### src/rtl/pe_stream_driver_if.sv
// Operand, PE-port and result stream bundle for pe_stream_driver.
// slave is the driver side, master is the fetch/PE/writeback side.
interface pe_stream_driver_if #(
  parameter int DATA_WIDTH = 16,
  parameter int ACC_WIDTH  = 32,
  parameter int LEN_WIDTH  = 8
);
  logic                  op_valid;
  logic                  op_ready;
  logic [1:0]            op_mode;
  logic [DATA_WIDTH-1:0] op_a;
  logic [DATA_WIDTH-1:0] op_b;
  logic                  op_last;
  logic                  pe_valid_in;
  logic [1:0]            pe_mode;
  logic [DATA_WIDTH-1:0] pe_a;
  logic [DATA_WIDTH-1:0] pe_b;
  logic [ACC_WIDTH-1:0]  pe_acc;
  logic [ACC_WIDTH-1:0]  pe_result;
  logic                  pe_valid_out;
  logic                  res_valid;
  logic                  res_ready;
  logic [ACC_WIDTH-1:0]  res_data;
  logic [1:0]            res_mode;
  logic [LEN_WIDTH-1:0]  res_len;
  logic                  err;

  modport slave (
    input  op_valid, op_mode, op_a, op_b, op_last,
    input  pe_result, pe_valid_out, res_ready,
    output op_ready, pe_valid_in, pe_mode, pe_a, pe_b, pe_acc,
    output res_valid, res_data, res_mode, res_len, err
  );

  modport master (
    output op_valid, op_mode, op_a, op_b, op_last,
    output pe_result, pe_valid_out, res_ready,
    input  op_ready, pe_valid_in, pe_mode, pe_a, pe_b, pe_acc,
    input  res_valid, res_data, res_mode, res_len, err
  );
endinterface

### src/rtl/pe_stream_driver.sv
// Operand-stream sequencer for the PE: MAC chaining via result feedback,
// credit-protected result FIFO and ready/valid result stream.
module pe_stream_driver #(
  parameter int DATA_WIDTH = 16,
  parameter int ACC_WIDTH  = 32,
  parameter int FIFO_DEPTH = 4,
  parameter int LEN_WIDTH  = 8
) (
  input logic clk,
  input logic rst_n,
  pe_stream_driver_if.slave bus
);
  localparam int PW = $clog2(FIFO_DEPTH);
  localparam int CW = PW + 1;
  localparam logic [CW:0] DEPTH_C = FIFO_DEPTH[CW:0];

  localparam logic [1:0] M_MAC = 2'b00;
  localparam logic [1:0] M_EWM = 2'b01;
  localparam logic [1:0] M_EWA = 2'b10;
  localparam logic [1:0] M_BAD = 2'b11;

  typedef enum logic {IDLE, ACCUM} state_t;

  typedef struct packed {
    logic [ACC_WIDTH-1:0] data;
    logic [1:0]           mode;
    logic [LEN_WIDTH-1:0] len;
  } entry_t;

  state_t               state, state_nx;
  logic                 accept, is_mac, is_ew, is_bad;
  logic                 produce, abort, issue, err_c;
  logic                 chain_now;
  logic [LEN_WIDTH-1:0] len_cnt, len_nx, beat_len;
  logic [ACC_WIDTH-1:0] acc_hold;
  logic                 infl_prod, infl_chain;
  logic [1:0]           infl_mode;
  logic [LEN_WIDTH-1:0] infl_len;
  entry_t               mem [FIFO_DEPTH];
  entry_t               head;
  logic [PW-1:0]        wr_ptr, rd_ptr;
  logic [CW-1:0]        count;
  logic                 fifo_wr, fifo_rd, res_valid;
  logic [CW:0]          credit;

  assign is_mac = bus.op_mode == M_MAC;
  assign is_ew  = bus.op_mode == M_EWM
               || bus.op_mode == M_EWA;
  assign is_bad = bus.op_mode == M_BAD;

  assign res_valid = count != '0;
  assign fifo_rd   = res_valid && bus.res_ready;
  assign fifo_wr   = bus.pe_valid_out && infl_prod;
  assign chain_now = bus.pe_valid_out && infl_chain;

  // A read in this cycle returns its slot to the issue side at once
  assign credit = {1'b0, count}
                + {{CW{1'b0}}, infl_prod}
                - {{CW{1'b0}}, fifo_rd};

  assign bus.op_ready = rst_n && (credit < DEPTH_C);
  assign accept = bus.op_valid && bus.op_ready;

  assign beat_len = (state == IDLE) ? LEN_WIDTH'(1)
                  : (&len_cnt) ? len_cnt
                  : len_cnt + LEN_WIDTH'(1);

  always_comb begin
    state_nx = state;
    len_nx   = len_cnt;
    produce  = 1'b0;
    abort    = 1'b0;
    issue    = 1'b0;
    err_c    = 1'b0;
    if (accept) begin
      unique case (1'b1)
        is_bad: begin
          err_c    = 1'b1;
          abort    = state == ACCUM;
          state_nx = IDLE;
          len_nx   = '0;
        end
        is_ew: begin
          issue    = 1'b1;
          produce  = 1'b1;
          err_c    = state == ACCUM;
          abort    = state == ACCUM;
          state_nx = IDLE;
          len_nx   = '0;
        end
        is_mac: begin
          issue    = 1'b1;
          produce  = bus.op_last;
          state_nx = bus.op_last ? IDLE : ACCUM;
          len_nx   = bus.op_last ? '0 : beat_len;
        end
        default: ;
      endcase
    end
  end

  assign bus.pe_valid_in = issue;
  assign bus.pe_mode     = bus.op_mode;
  assign bus.pe_a        = bus.op_a;
  assign bus.pe_b        = bus.op_b;
  assign bus.pe_acc      = (state == IDLE) ? '0
                         : chain_now ? bus.pe_result
                         : acc_hold;
  assign bus.err         = err_c;

  always_ff @(posedge clk or negedge rst_n) begin
    if (!rst_n) begin
      state      <= IDLE;
      len_cnt    <= '0;
      acc_hold   <= '0;
      infl_prod  <= 1'b0;
      infl_chain <= 1'b0;
      infl_mode  <= '0;
      infl_len   <= '0;
    end else begin
      state      <= state_nx;
      len_cnt    <= len_nx;
      infl_prod  <= produce;
      infl_chain <= issue && is_mac && !bus.op_last;
      infl_mode  <= bus.op_mode;
      infl_len   <= is_mac ? beat_len : LEN_WIDTH'(1);
      if (abort)
        acc_hold <= '0;
      else if (chain_now)
        acc_hold <= bus.pe_result;
    end
  end

  always_ff @(posedge clk or negedge rst_n) begin
    if (!rst_n) begin
      wr_ptr <= '0;
      rd_ptr <= '0;
      count  <= '0;
      for (int i = 0; i < FIFO_DEPTH; i++)
        mem[i] <= '0;
    end else begin
      if (fifo_wr) begin
        mem[wr_ptr] <= '{bus.pe_result, infl_mode, infl_len};
        wr_ptr      <= wr_ptr + PW'(1);
      end
      if (fifo_rd)
        rd_ptr <= rd_ptr + PW'(1);
      if (fifo_wr && !fifo_rd)
        count <= count + CW'(1);
      else if (!fifo_wr && fifo_rd)
        count <= count - CW'(1);
    end
  end

  assign head          = mem[rd_ptr];
  assign bus.res_valid = res_valid;
  assign bus.res_data  = head.data;
  assign bus.res_mode  = head.mode;
  assign bus.res_len   = head.len;
endmodule

### src/flat_wrapper.sv
// flat-port wrapper written by rule: the top's interface ports become plain ports
module pe_stream_driver_flat 
#(
  parameter int DATA_WIDTH = 16,
  parameter int ACC_WIDTH  = 32,
  parameter int FIFO_DEPTH = 4,
  parameter int LEN_WIDTH  = 8
)
  (clk, rst_n, bus_op_valid, bus_op_mode, bus_op_a, bus_op_b, bus_op_last, bus_pe_result, bus_pe_valid_out, bus_res_ready, bus_op_ready, bus_pe_valid_in, bus_pe_mode, bus_pe_a, bus_pe_b, bus_pe_acc, bus_res_valid, bus_res_data, bus_res_mode, bus_res_len, bus_err);
  pe_stream_driver_if #(.DATA_WIDTH(DATA_WIDTH), .ACC_WIDTH(ACC_WIDTH), .LEN_WIDTH(LEN_WIDTH)) bus_i ();
  input logic clk;
  input logic rst_n;
  input wire logic [$bits(bus_i.op_valid)-1:0] bus_op_valid;
  input wire logic [$bits(bus_i.op_mode)-1:0] bus_op_mode;
  input wire logic [$bits(bus_i.op_a)-1:0] bus_op_a;
  input wire logic [$bits(bus_i.op_b)-1:0] bus_op_b;
  input wire logic [$bits(bus_i.op_last)-1:0] bus_op_last;
  input wire logic [$bits(bus_i.pe_result)-1:0] bus_pe_result;
  input wire logic [$bits(bus_i.pe_valid_out)-1:0] bus_pe_valid_out;
  input wire logic [$bits(bus_i.res_ready)-1:0] bus_res_ready;
  output wire logic [$bits(bus_i.op_ready)-1:0] bus_op_ready;
  output wire logic [$bits(bus_i.pe_valid_in)-1:0] bus_pe_valid_in;
  output wire logic [$bits(bus_i.pe_mode)-1:0] bus_pe_mode;
  output wire logic [$bits(bus_i.pe_a)-1:0] bus_pe_a;
  output wire logic [$bits(bus_i.pe_b)-1:0] bus_pe_b;
  output wire logic [$bits(bus_i.pe_acc)-1:0] bus_pe_acc;
  output wire logic [$bits(bus_i.res_valid)-1:0] bus_res_valid;
  output wire logic [$bits(bus_i.res_data)-1:0] bus_res_data;
  output wire logic [$bits(bus_i.res_mode)-1:0] bus_res_mode;
  output wire logic [$bits(bus_i.res_len)-1:0] bus_res_len;
  output wire logic [$bits(bus_i.err)-1:0] bus_err;
  assign bus_i.op_valid = bus_op_valid;
  assign bus_i.op_mode = bus_op_mode;
  assign bus_i.op_a = bus_op_a;
  assign bus_i.op_b = bus_op_b;
  assign bus_i.op_last = bus_op_last;
  assign bus_i.pe_result = bus_pe_result;
  assign bus_i.pe_valid_out = bus_pe_valid_out;
  assign bus_i.res_ready = bus_res_ready;
  assign bus_op_ready = bus_i.op_ready;
  assign bus_pe_valid_in = bus_i.pe_valid_in;
  assign bus_pe_mode = bus_i.pe_mode;
  assign bus_pe_a = bus_i.pe_a;
  assign bus_pe_b = bus_i.pe_b;
  assign bus_pe_acc = bus_i.pe_acc;
  assign bus_res_valid = bus_i.res_valid;
  assign bus_res_data = bus_i.res_data;
  assign bus_res_mode = bus_i.res_mode;
  assign bus_res_len = bus_i.res_len;
  assign bus_err = bus_i.err;
  pe_stream_driver #(.DATA_WIDTH(DATA_WIDTH), .ACC_WIDTH(ACC_WIDTH), .FIFO_DEPTH(FIFO_DEPTH), .LEN_WIDTH(LEN_WIDTH)) u_core (.clk(clk), .rst_n(rst_n), .bus(bus_i));
endmodule
### config.mk
export PLATFORM = ihp-sg13g2
export DESIGN_NAME = pe_stream_driver_flat
export DESIGN_NICKNAME = d
export VERILOG_FILES = /design/src/rtl/pe_stream_driver_if.sv /design/src/rtl/pe_stream_driver.sv /design/src/flat_wrapper.sv
export SDC_FILE = /design/constraint.sdc
export NUM_CORES = 1
export LEC_CHECK = 0
export BUFFER_PORTS_ARGS = -buffer_cell sg13g2_buf_2
export CORE_AREA = 18 18 157 298
export DETAILED_ROUTE_END_ITERATION = 8
export DIE_AREA = 0 0 175 316
export GPL_TIMING_DRIVEN = 0
export HOLD_SLACK_MARGIN = 0.12
export MAX_ROUTING_LAYER = Metal4
export PLACE_DENSITY = 0.77
export REMOVE_ABC_BUFFERS = 1
export SLEW_MARGIN = 20
export SYNTH_ARGS = -nofsm -noshare
export SYNTH_HDL_FRONTEND = slang
export SYNTH_SLANG_ARGS = --single-unit
### constraint.sdc
create_clock -name clk -period 1 [get_ports clk]
set_input_delay 0.1 -clock clk [delete_from_list [all_inputs] [get_ports clk]]
set_output_delay 0.1 -clock clk [all_outputs]
set_load 0.05 [all_outputs]
Yosys cells after proc, flatten, opt, wreduce, memory -nomap -nowiden

Index checks and enable logic that the tools add are counted.

Add/subtract/negate cells: 7
Magnitude comparators: 4
Eq/ne operators: 3
Mux-type cells: 26
Bitwise gates (word level): 2
Reduce and logical (&&, ||, !) cells: 22

Operators by type and width:

| kind                                                        | count |
|---|---|
| bitwise mux 168 bit                                         | 1 |
| 2-to-1 mux 42 bit                                           | 3 |
| 2-to-1 mux 32 bit                                           | 3 |
| binary-select mux 42 bit (select 2 bit)                     | 1 |
| demux 42 bit (select 2 bit)                                 | 1 |
| 2-to-1 mux 8 bit                                            | 4 |
| one-hot mux 8 bit (2 select lines)                          | 1 |
| logical AND 1 bit                                           | 10 |
| adder 8 x 1 -> 8 bit (second input constant)                | 1 |
| AND reduction 8 bit                                         | 1 |
| 2-to-1 mux 1 bit                                            | 7 |
| greater-or-equal comparator 3 bit (second input constant)   | 2 |
| 2-to-1 mux 3 bit                                            | 2 |
| inverter 2 -> 3 bit                                         | 2 |
| one-hot mux 1 bit (2 select lines)                          | 3 |
| adder 2 x 1 -> 2 bit (second input constant)                | 2 |
| adder 3 x 1 -> 4 bit                                        | 1 |
| equality test 2 bit (second input constant)                 | 2 |
| less-than comparator 4 x 3 -> 1 bit (second input constant) | 1 |
| nonzero test 2 bit                                          | 2 |
| OR reduction 2 bit                                          | 2 |
| subtractor 4 x 1 -> 4 bit                                   | 1 |
| adder 3 x 1 -> 3 bit (second input constant)                | 1 |
| zero test 1 bit                                             | 3 |
| 7 further kinds                                             | 7 |

Register bits: 228
Input bits: 72
Output and inout port bits: 112
Logic and storage cells: 86

Depth between registers and ports, before layout

Gate-level depths: netlist (run 1).

Depth in word-level cells: 9
Mapped depth: 7
Depth with buffers taken out: 4

Worst setup path after synthesis (run 1)

OpenSTA, ideal clock, no wires.

Kind: register -> output
Start: reg u_core.count[1]
End: out bus_err
Arrival: 1.112 ns
Data required time: 0.900 ns
Path slack: -0.212 ns
Stages on the path, launching flop included: 7
Path buffers: 2
Cells stage by stage: dfrbpq_1 -> buf_16 -> and2_1 -> a221oi_1 -> buf_4 -> nand2_2 -> a21oi_1

Word-level cells in the longest chain between the ends: 7
Elaborated cells on any way between the ends: 8
Classes of those cells: 2 x add/sub; 1 x order compare; 1 x mux; 4 x reduce/logical

Ends and longest elaborated chain:

| item                                                         | line                    | text |
|---|---|---|
| from (decl)                                                  | pe_stream_driver.sv:42  | `logic [CW-1:0] count;` |
| from (signal assigned)                                       | pe_stream_driver.sv:149 | `count <= count + CW'(1);` |
| from (signal assigned)                                       | pe_stream_driver.sv:151 | `count <= count - CW'(1);` |
| branches (longest 2 deep; another with adder 3 x 1 -> 4 bit) | --                      |  |
| subtractor 4 x 1 -> 4 bit (*)                                | pe_stream_driver.sv:59  | `- {{CW{1'b0}}, fifo_rd};` |
| less-than comparator 4 x 3 -> 1 bit (*)                      | pe_stream_driver.sv:61  | `assign bus.op_ready = rst_n && (credit < DEPTH_C);` |
| logical AND 1 bit (*)                                        | pe_stream_driver.sv:61  |  |
| logical AND 1 bit (*)                                        | pe_stream_driver.sv:62  | `assign accept = bus.op_valid && bus.op_ready;` |
| 2-to-1 mux 1 bit (*)                                         | pe_stream_driver.sv:75  | `if (accept) begin` |
| to (decl)                                                    | flat_wrapper.sv:31      | `output wire logic [$bits(bus_i.err)-1:0] bus_err;` |

Every way passes the cells marked *.

Final worst setup path (run 1)

Start: reg u_core.count[0]
End: out bus_err

The elaborated chain is that of the path after synthesis.

==> metrics.md, run 1 <==
| Metric | Value |
|---|---|
| Status | complete, but fails checks |
| Failing checks | setup timing |
| Max Slew Vio Count | 0 |
| DP Worst Slack | -1.32 ns |
| Crit start category | register |
| Crit end category | output pin |
| Clock slew at reported path FFs | 0.03 ns |
| FF/Latch Area | 11200 sq um |
| Pins over their fanout limit | 0 |
| Setup violators final | 288 |
| Setup CP Type | reg2out |
| Port Buffer Count | 119 |
| Num CTS Buffers | 38 |
| HP Class | in2reg |
| RSZ-0062 raised after global routing | yes |
| Routability cong. | 0.634 |
| Die height | 316 um |
| Detail Route Antenna Nets | 0 |
| Worst skew pair latency | 0.29 ns |
| Fmax | 751 MHz |
| Largest net degree at the start of global routing | 9 |
| Setup TNS | -36.67 ns |
| Synth Warn # | 1 |
| Critical Path RT | 0.90 ns |
| Tcrit/Tclk final | 133% |
| Power Density | 1420 nW/um^2 |
| Hold Path Depth | 4 |
| Maximum capacitance violations | 0 |
| Hpwl dp | 27400 um |
| Leakage | 1070 nW |
| Floorplan core area | 38300 sq um |
| Share of layout cells above drive strength 1 | 27.7% |
| Reg2Reg Depth | 9 |
| Worst Tran Pin Value | 0.249 ns |
| Syn avg cell area | 25.8 sq um |
| Crit path setup slack, layout | -0.332 ns |
| N_diodes | 0 |
| Number of synthesized register bits | 228 |
| First-pass GRT wire length | 59400 um |
| Clock Sinks | 228 |
| Area occupied by multi-input gates | 6910 sq um |
| CTS tree | done |
| Post-Synthesis Cells | 735 |
| Fin. Hold Viols | 0 |
| Cell Rows | 73 |
| Layout area overhead | 38.6% |
| Die Area | 55300 sq um |
| # Taps | 0 |
| Clock H-tree levels | 3 |
| Final Util | 68.5% |
| Die X | 175 um |
| Peak VDD IR | 9.66 mV |
| Crit Path Max Fanout | 4 |
| Drt first pass iters | 6 |
| Worst EP arrival | 1.23 ns |
| Drt first-iter violations | 436 |
| Vias per cell | 6.71 |
| Worst clock skew | 0.00377 ns |
| Total GRT Usage | 13.3% |
| NumNets Final | 1133 |
| Vias in the first global route | 7608 |
| WL per Instance | 38.5 um |
| Routed wire length | 40900 um |
| Max Root-Sink Buffers | 3 |
| Initial core utilization | 49.5% |
| DRC Markers | 0 |
| GRT overflow | 0 |
| Sequential share of the synthesized area | 59.0% |
| # fillers | 1472 |
| Synth unique cells | 31 |
| Antenna violations before repair | 0 |
| Worst slew margin | 90.1% |
| Routed via count | 7136 |
| Tmin final | 1.33 ns |
| Mapped cell area | 18900 sq um |
| Ports | 184 |
| CTS Root Cell | buf_8 |
| Hold-fix buffers, CTS | 36 |
## power breakdown
part | switching, mW | total, mW | internal (mW)
combinational | 5.01 | 11.6 | 6.56
sequential | 1.07 | 17.7 | 16.6
clock | 2.76 | 8.07 | 5.31
total | 8.84 | 37.3 | 28.4
## layout make-up
type	count	share of cell area, %
Sequential cell	228	42.6
Multi-Input combinational cell	407	26.3
Timing Repair Buffer	375	24.4
Clock buffer	41	6.34
Inverter	11	0.228
Clock inverter	1	0.0415
## registers in the layout, summed over array words and instances, names as in the netlist
register,cells
u_core.mem,168
u_core.acc_hold,32
u_core.infl_len,8
u_core.len_cnt,8
u_core.count,3
u_core.infl_mode,2
u_core.rd_ptr,2
u_core.wr_ptr,2
u_core.infl_chain,1
u_core.infl_prod,1
u_core.state,1
## critical path: stages, from the launching register on
cell	delay, ns
dfrbpq_2	0.19
nor2b_2	0.09
a221oi_1	0.19
buf_2	0.16
nand2_2	0.11
a21oi_2	0.10
buf_8	0.11
## cells in the final DEF (no fill, tap or decap), drive strengths merged, types with 2 or more instances in the layout
cell type and instances:
buf 380, dfrbpq 228, mux2 200, and2 71, mux4 42, dlygate4sd3 36
nand2 14, inv 12, a21oi 11, nand3 10, xnor2 10, o21ai 7
a22oi 7, nor2 7, nand4 5, nor3 5, and4 3, a21o 3
nand2b 2, nor2b 2, a221oi 2, or2 2
## through the flow
step / area (sq um) / std cells / power [mW] / hold WS [ns]
global placement: 19100 / 765 / 25.4 / 0.202
detailed placement: 19900 / 872 / 26.7 / 0.202
CTS: 24900 / 1017 / 36.8 / 0.111
floorplan: 18100 / 646 / 24.0 / 0.132
global route: 26200 / 1063 / 38.4 / 0.119
finish: 26200 / 1063 / 37.3 / 0.141
## kinds of logic (layout without fill, tap and decap cells)
| logic type | count (synthesis) | after routing | share of synthesized area (%) |
|---|---|---|---|
| AOI/OAI and AO/OA | 30 | 30 | 1.62 |
| xor gates and xnor gates | 10 | 10 | 0.767 |
| buffers and inverters | 100 | 428 | 4.89 |
| DFF | 228 | 228 | 59.0 |
| muxes | 242 | 242 | 27.6 |
| and+or+nand+nor | 125 | 125 | 6.11 |
## final timing paths
kind,from,to,slack (ns)
max in group asynchronous,rst_n,u_core.mem[128]$_DFFE_PN0P_,0.05
min in group asynchronous,rst_n,u_core.mem[159]$_DFFE_PN0P_,0.24
min reg2reg,u_core.mem[67]$_DFFE_PN0P_,u_core.mem[67]$_DFFE_PN0P_,0.31
max,u_core.count[0]$_DFFE_PN0P_,bus_err,-0.33
max reg2reg,u_core.count[0]$_DFFE_PN0P_,u_core.acc_hold[28]$_DFF_PN0_,-0.30
min,bus_pe_valid_out,u_core.wr_ptr[1]$_DFFE_PN0P_,0.14
## synth_stat cells
master | count | area [sq um]
inv_1 | 11 | 59.9
buf_16 | 1 | 45.4
a221oi_1 | 2 | 29.0
nand4_1 | 5 | 54.4
a22oi_1 | 7 | 75.9
buf_2 | 24 | 218
nor4_2 | 1 | 21.8
nor2b_1 | 1 | 9.07
nand3_1 | 10 | 90.7
nand2_2 | 2 | 21.8
and4_1 | 3 | 43.5
nor2_1 | 7 | 50.8
nor3_1 | 5 | 45.4
xnor2_1 | 10 | 145
and3_2 | 1 | 12.7
nand2_1 | 12 | 87.1
and2_1 | 71 | 644
or3_2 | 1 | 14.5
nand3b_1 | 1 | 12.7
dfrbpq_1 | 228 | 11200
buf_4 | 10 | 145
mux4_1 | 42 | 1600
o21ai_1 | 7 | 63.5
nand2b_1 | 2 | 18.1
or2_1 | 2 | 18.1
a21o_1 | 3 | 38.1
a21oi_1 | 11 | 99.8
buf_8 | 4 | 94.3
nor2b_2 | 1 | 12.7
mux2_1 | 200 | 3630
buf_1 | 50 | 363
## what timing repair did
item                       CTS  global route
hold endpoints to repair   142             1
setup buffers               78            54
pin swaps                   14            17
setup endpoints to repair  296           269
gates resized for setup    329            75
## routing by layer
layer | routed length (um) | track usage [%] | vias up
Metal1 | - | - | 3480
Metal2 | 22400 | 24.7 | 3515
Metal3 | 17800 | 14.7 | 141
Metal4 | 755 | 0.0657 | 0
Metal5 | 0 | - | -
Power figures use the tool's default switching activity.
==> run 2, diff against run 1 <==
--- a/config.mk
+++ b/config.mk
@@ -14,6 +14,7 @@
 export MAX_ROUTING_LAYER = Metal4
 export PLACE_DENSITY = 0.77
 export REMOVE_ABC_BUFFERS = 1
+export SETUP_SLACK_MARGIN = 0.15
 export SLEW_MARGIN = 20
 export SYNTH_ARGS = -nofsm -noshare
 export SYNTH_HDL_FRONTEND = slang
==> metrics.md, run 2 (synthesis results as in run 1) <==
| Metric | Value |
|---|---|
| Worst clock skew | 0.00654 ns (was 0.00377 ns) |
| Initial core utilization | 49.5% (unchanged) |
| Max Root-Sink Buffers | 3 (unchanged) |
| Vias per cell | 6.66 (was 6.71) |
| Num CTS Buffers | 38 (unchanged) |
| Power Density | 1410 nW/um^2 (was 1420 nW/um^2) |
| N_diodes | 0 (unchanged) |
| Crit end category | register (was output pin) |
| Clock H-tree levels | 3 (unchanged) |
| Tmin final | 1.33 ns (about the same) |
| First-pass GRT wire length | 60200 um (was 59400 um) |
| Status | complete, but fails checks (unchanged) |
| Worst EP arrival | 1.50 ns (was 1.23 ns) |
| Total GRT Usage | 13.5% (was 13.3%) |
| Maximum capacitance violations | 0 (unchanged) |
| Failing checks | setup timing (unchanged) |
| Reg2Reg Depth | 10 (was 9) |
| Tcrit/Tclk final | 133% (about the same) |
| GRT overflow | 0 (unchanged) |
| Fin area | 26400 sq um (was 26200 sq um) |
| Worst slew margin | 87.2% (was 90.1%) |
| Floorplan core area | 38300 sq um (unchanged) |
| Detail Route Antenna Nets | 0 (unchanged) |
| Largest net degree at the start of global routing | 9 (unchanged) |
| WL per Instance | 38.5 um (about the same) |
| Most used cell, CP | buf_1 |
| Routability cong. | 0.634 (unchanged) |
| Most common cell after layout, fill and taps aside | dfrbpq_1 (unchanged) |
| CP Depth | 10 (was 6) |
| NumNets Final | 1150 (was 1133) |
| Largest Register | u_core.mem (unchanged) |
| Clock Sinks | 228 (unchanged) |
| Pins over their fanout limit | 0 (unchanged) |
| Die X | 175 um (unchanged) |
| Share of layout cells above drive strength 1 | 28.5% (was 27.7%) |
| Fin. Hold Viols | 0 (unchanged) |
| Max reg flops | 168 (unchanged) |
| Routed via count | 7197 (was 7136) |
| Commonest cells after routing, fill and taps aside | 218 x dfrbpq_1, 200 x mux2_1, 128 x buf_1, 86 x buf_8, 77 x buf_16 (was 220 x dfrbpq_1, 200 x mux2_1, 118 x buf_1, 88 x buf_8, 76 x buf_16) |
| Biggest regs | u_core.mem x168, u_core.acc_hold x32 (unchanged) |
| Crit-path cells | nand2b_1 > o21ai_1 > buf_4 > buf_1 > nand3_1 > buf_1 > buf_2 > buf_8 > buf_16 > and2_1 (was nor2b_2 > a221oi_1 > buf_2 > nand2_2 > a21oi_2 > buf_8) |
| Hpwl dp | 27400 um (unchanged) |
| Cell Rows | 73 (unchanged) |
| Placement Cell Area | 19900 sq um (unchanged) |
| Antenna violations before repair | 0 (unchanged) |
| # Taps | 0 (unchanged) |
| RSZ-0062 raised after global routing | yes (unchanged) |
| Critical Path RT | 1.17 ns (was 0.90 ns) |
| Worst skew pair latency | 0.29 ns (about the same) |
| Final Util | 69.0% (was 68.5%) |
| Non-Filler Instances | 1080 (was 1063) |
| Routed wire length | 41600 um (was 40900 um) |
| Crit start category | register (unchanged) |
| Hold Path Depth | 4 (unchanged) |
| Cell count after placement | 872 (unchanged) |
| CTS Root Cell | buf_8 (unchanged) |
| Port Buffer Count | 119 (unchanged) |
| Ports | 184 (unchanged) |
| DP Worst Slack | -1.32 ns (unchanged) |
| Fmax | 752 MHz (was 751 MHz) |
| Worst Tran Pin Value | 0.321 ns (was 0.249 ns) |
| Drt first-iter violations | 400 (was 436) |
| Crit Path Max Fanout | 8 (was 4) |
| Drt first pass iters | 6 (unchanged) |
| Die Area | 55300 sq um (unchanged) |
| Setup violators final | 287 (was 288) |
| Crit path setup slack, layout | -0.330 ns (was -0.332 ns) |
| Die height | 316 um (unchanged) |
| Max Slew Vio Count | 0 (unchanged) |
| Setup CP Type | reg2reg (was reg2out) |
| Clock slew at reported path FFs | 0.03 ns (about the same) |
| HP Class | in2reg (unchanged) |
| Peak VDD IR | 13.1 mV (was 9.66 mV) |
| Critical-path top delay cell | dfrbpq_2 (unchanged) |
| Buf+Inv Stages, Crit Path | 6 (was 2) |
| Layout area overhead | 39.5% (was 38.6%) |
| Vias in the first global route | 7718 (was 7608) |
| CP peak stage delay | 0.19 ns (about the same) |
| Leakage | 1060 nW (was 1070 nW) |
| CTS tree | done (unchanged) |
| Family with the most delay on the worst path | buffers and inverters (was compound AO/OA/AOI/OAI gates) |
| DRC Markers | 0 (unchanged) |
## run 2: per-layer routing
metal   wire length (um)  up-vias  part of all wire [%]  GRT usage (%)
Metal3             17900      149                    43           14.8
Metal5                 0        -                     0              -
Metal1                 -     3521                     -              -
Metal2             22800     3527                    55           25.3
Metal4               947        0                   2.3         0.0493
## run 2: power by group
group          switching, mW  internal (mW)  total (mW)
Combinational           5.00           6.53        11.5
Clock                   2.76           5.31        8.07
Sequential              1.06           16.6        17.6
Total                   8.81           28.4        37.2
## run 2: metrics by stage
step	setup TNS, ns	hold slack, ns	power (mW)
detailed placement	-168.58	0.202	26.7
global placement	-1245.55	0.202	25.4
finish	-37.23	0.122	37.2
CTS	-29.59	0.0988	36.9
global route	-54.10	0.118	38.3
floorplan	-338.88	0.132	24.0
## run 2: repair_timing
item                                    CTS  global route
gates resized for setup                 359            66
hold buffers                             36             0
setup buffers                            80            51
endpoints found under the hold margin   146             0
endpoints found under the setup margin  337           333
pin swaps                                18            24
## run 2: path summary, 6_finish.rpt
path                                        startpoint                       endpoint  slack (ns)
hold reg to reg            u_core.mem[165]$_DFFE_PN0P_    u_core.mem[165]$_DFFE_PN0P_        0.32
max in group asynchronous                        rst_n     u_core.mem[67]$_DFFE_PN0P_        0.19
setup / recovery           u_core.count[0]$_DFFE_PN0P_  u_core.acc_hold[19]$_DFF_PN0_       -0.33
min in group asynchronous                        rst_n     u_core.mem[76]$_DFFE_PN0P_        0.30
setup reg to reg           u_core.count[0]$_DFFE_PN0P_  u_core.acc_hold[19]$_DFF_PN0_       -0.33
hold / removal                          bus_op_mode[1]  u_core.len_cnt[6]$_DFFE_PN0P_        0.12
## run 2: layout make-up
cell class	instances	area, sq um
Fill cell	1479	11900
Sequential cell	228	11200
Multi-Input combinational cell	407	6930
Timing Repair Buffer	392	6560
Clock buffer	41	1660
Inverter	11	59.9
Clock inverter	1	10.9
## run 2: tightest hold or removal path, cell delays in order
cell	delay, ns
buf_2	0.08
nor4_2	0.09
o21ai_1	0.05
a22oi_1	0.06
==> run 3, diff against run 2 <==
--- a/config.mk
+++ b/config.mk
@@ -7,12 +7,13 @@
 export LEC_CHECK = 0
 export BUFFER_PORTS_ARGS = -buffer_cell sg13g2_buf_2
 export CORE_AREA = 18 18 157 298
+export CTS_BUF_LIST = sg13g2_buf_8 sg13g2_buf_16
 export DETAILED_ROUTE_END_ITERATION = 8
 export DIE_AREA = 0 0 175 316
 export GPL_TIMING_DRIVEN = 0
 export HOLD_SLACK_MARGIN = 0.12
 export MAX_ROUTING_LAYER = Metal4
-export PLACE_DENSITY = 0.77
+export PLACE_DENSITY = 0.74
 export REMOVE_ABC_BUFFERS = 1
 export SETUP_SLACK_MARGIN = 0.15
 export SLEW_MARGIN = 20
==> constraint.sdc (replaced) <==
create_clock -name clk -period 1.5 [get_ports clk]
set_input_delay 0.15 -clock clk [delete_from_list [all_inputs] [get_ports clk]]
set_output_delay 0.15 -clock clk [all_outputs]
set_load 0.05 [all_outputs]
==> metrics.md, run 3 (synthesis results as in run 1) <==
| Metric | Value |
|---|---|
| Setup CP Type | reg2out (was reg2reg) |
| RR Endpoint | u_core.len_cnt[5]$_DFFE_PN0P_ (was u_core.acc_hold[19]$_DFF_PN0_) |
| WL per Instance | 39.1 um (was 38.5 um) |
| Clock H-tree levels | 3 (unchanged) |
| Power Density | 1000 nW/um^2 (was 1410 nW/um^2) |
| Setup TNS | 0 ns (was -37.23 ns) |
| Vias in the first global route | 7182 (was 7718) |
| Cell Rows | 73 (unchanged) |
| DRC Markers | 0 (unchanged) |
| Worst clock skew | 0.00951 ns (was 0.00654 ns) |
| Routability cong. | 0.611 (was 0.634) |
| Antenna violations before repair | 0 (unchanged) |
| RSZ-0062 raised after global routing | yes (unchanged) |
| Crit end category | output pin (was register) |
| Port Buffer Count | 119 (unchanged) |
| Peak VDD IR | 9.67 mV (was 13.1 mV) |
| CTS Root Cell | buf_8 (unchanged) |
| Worst Tran Pin Value | 0.330 ns (was 0.321 ns) |
| Largest Register | u_core.mem (unchanged) |
| Floorplan core area | 38300 sq um (unchanged) |
| Net Sw Frac | 23.7% (about the same) |
| Clk pwr share | 22.7% (was 21.7%) |
| Cell Int Power | 18.0 mW (was 28.4 mW) |
| Worst EP arrival | 1.20 ns (was 1.50 ns) |
| FF-to-FF setup slack | 0.21 ns (was -0.33 ns) |
| First-pass GRT wire length | 56800 um (was 60200 um) |
| Crit path setup slack, layout | 0.152 ns (was -0.330 ns) |
| NumNets Final | 1047 (was 1150) |
| Final Util | 61.4% (was 69.0%) |
| Tcrit/Tclk final | 89.9% |
| Clock slew at reported path FFs | 0.02 ns (was 0.03 ns) |
| Hpwl dp | 27200 um (was 27400 um) |
| Worst R2R Start | u_core.count[0]$_DFFE_PN0P_ (unchanged) |
| HP Class | in2reg (unchanged) |
| Clock Sinks | 228 (unchanged) |
| FF/Latch Area | 11200 sq um (about the same) |
| # Taps | 0 (unchanged) |
| Max reg flops | 168 (unchanged) |
| Initial core utilization | 49.5% (unchanged) |
| Share of layout cells above drive strength 1 | 24.5% (was 28.5%) |
| Worst slew margin | 86.9% (was 87.2%) |
| Routed wire length | 38200 um (was 41600 um) |
| Max Slew Vio Count | 0 (unchanged) |
| Max Root-Sink Buffers | 3 (unchanged) |
| Flop pwr share | 49.8% (was 47.4%) |
| Biggest regs | u_core.mem x168, u_core.acc_hold x32 (unchanged) |
| Drt first pass iters | 6 (unchanged) |
| P_sw | 5.58 mW (was 8.81 mW) |
| Die Area | 55300 sq um (unchanged) |
| N_diodes | 0 (unchanged) |
| Die X | 175 um (unchanged) |
| Die height | 316 um (unchanged) |
| Detail Route Antenna Nets | 0 (unchanged) |
| Reg2Reg Depth | 7 (was 10) |
| Area occupied by multi-input gates | 6860 sq um (was 6930 sq um) |
| Vias per cell | 6.73 (was 6.66) |
| Pins over their fanout limit | 0 (unchanged) |
| Crit Path Max Fanout | 4 (was 8) |
| WHS Endpoint | u_core.count[0]$_DFFE_PN0P_ (was u_core.len_cnt[6]$_DFFE_PN0P_) |
| Routed via count | 6575 (was 7197) |
| Hold_sp | bus_pe_valid_out (was bus_op_mode[1]) |
| DP Worst Slack | -1.31 ns (was -1.32 ns) |
| Critical Path RT | 1.35 ns (was 1.17 ns) |
| Crit start category | register (unchanged) |
| Num CTS Buffers | 38 (unchanged) |
| Total GRT Usage | 12.7% (was 13.5%) |
| Most common cell after layout, fill and taps aside | dfrbpq_1 (unchanged) |
| Hold Path Depth | 4 (unchanged) |
| CTS tree | done (unchanged) |
| Setup violators final | 0 (was 287) |
| Fmax | 742 MHz |
| Commonest cells after routing, fill and taps aside | 225 x dfrbpq_1, 200 x mux2_1, 108 x buf_2, 70 x and2_1, 70 x buf_1 (was 218 x dfrbpq_1, 200 x mux2_1, 128 x buf_1, 86 x buf_8, 77 x buf_16) |
| Largest net degree at the start of global routing | 9 (unchanged) |
| Tmin final | 1.35 ns |
| Maximum capacitance violations | 0 (unchanged) |
| Status | finished, final reports clean (was complete, but fails checks) |
| # fillers | 1751 (was 1479) |
| Combinational Power Share | 27.5% (was 31.0%) |
| Min Hold Slack | 0.177 ns (was 0.122 ns) |
| Worst skew pair latency | 0.29 ns (about the same) |
| GRT overflow | 0 (unchanged) |
| Layout area overhead | 24.2% (was 39.5%) |
| Drt first-iter violations | 320 (was 400) |
| Leakage | 1140 nW (was 1060 nW) |
| Ports | 184 (unchanged) |
| Fin. Hold Viols | 0 (unchanged) |
==> run 3: what timing repair did <==
item                                    CTS  global route
hold buffers                             36             1
resized for setup                       132            62
setup buffers                            13            15
endpoints found under the hold margin   134             2
endpoints found under the setup margin  262           180
pin swaps                                 4             4
==> run 3: routing by layer <==
metal   routed length [um]  GRT usage (%)
Metal5                   0              -
Metal4                 495         0.0904
Metal3               16700           14.1
Metal2               21000           23.5
==> run 3: power groups by stage <==
stage                     Clock (mW)  Combinational [mW]  Sequential (mW)
after floorplan                    0                4.54             11.8
after global placement             0                5.60             12.2
after detailed placement           0                5.98             11.8
after CTS                       5.37                6.33             11.7
after global routing            5.59                6.83             11.9
final                           5.35                6.48             11.7
==> run 3: worst max-delay path by stage <==
stage | cells past startpoint | to | slack [ns] | startpoint
5_1_grt | 8 | bus_pe_acc[18] | 0.07 | u_core.infl_chain$_DFF_PN0_
3_5_place_dp | 12 | u_core.acc_hold[27]$_DFF_PN0_ | -1.31 | rst_n
2_1_floorplan | 3 | u_core.mem[126]$_DFFE_PN0P_ | -1.33 | u_core.infl_prod$_DFF_PN0_
6_report | 6 | bus_err | 0.15 | u_core.count[0]$_DFFE_PN0P_
3_3_place_gp | 5 | u_core.acc_hold[7]$_DFF_PN0_ | -4.08 | rst_n
4_1_cts | 6 | u_core.mem[133]$_DFFE_PN0P_ | 0.08 | u_core.infl_prod$_DFF_PN0_
==> run 3: layout make-up <==
cell class,instances,area share (%)
flip-flops and latches,228,47.5
multi-input cells,407,29.2
repair buffers,289,15.9
clock buffers,41,7.08
inverters,11,0.255
clock inverters,1,0.0463
==> run 3: critical path, cell delays in order, from the launching register on <==
cell,delay (ns)
dfrbpq_2,0.19
nor2b_2,0.09
a221oi_1,0.20
buf_2,0.14
nand2_2,0.08
a21oi_2,0.10
buf_8,0.11
==> run 3: through the flow <==
step | cell area (sq um) | total power [mW] | instances
after global routing | 23500 | 24.3 | 977
after global placement | 19100 | 17.8 | 765
final | 23500 | 23.5 | 977
after CTS | 22900 | 23.4 | 961
after detailed placement | 19900 | 17.8 | 870
after floorplan | 18100 | 16.4 | 646
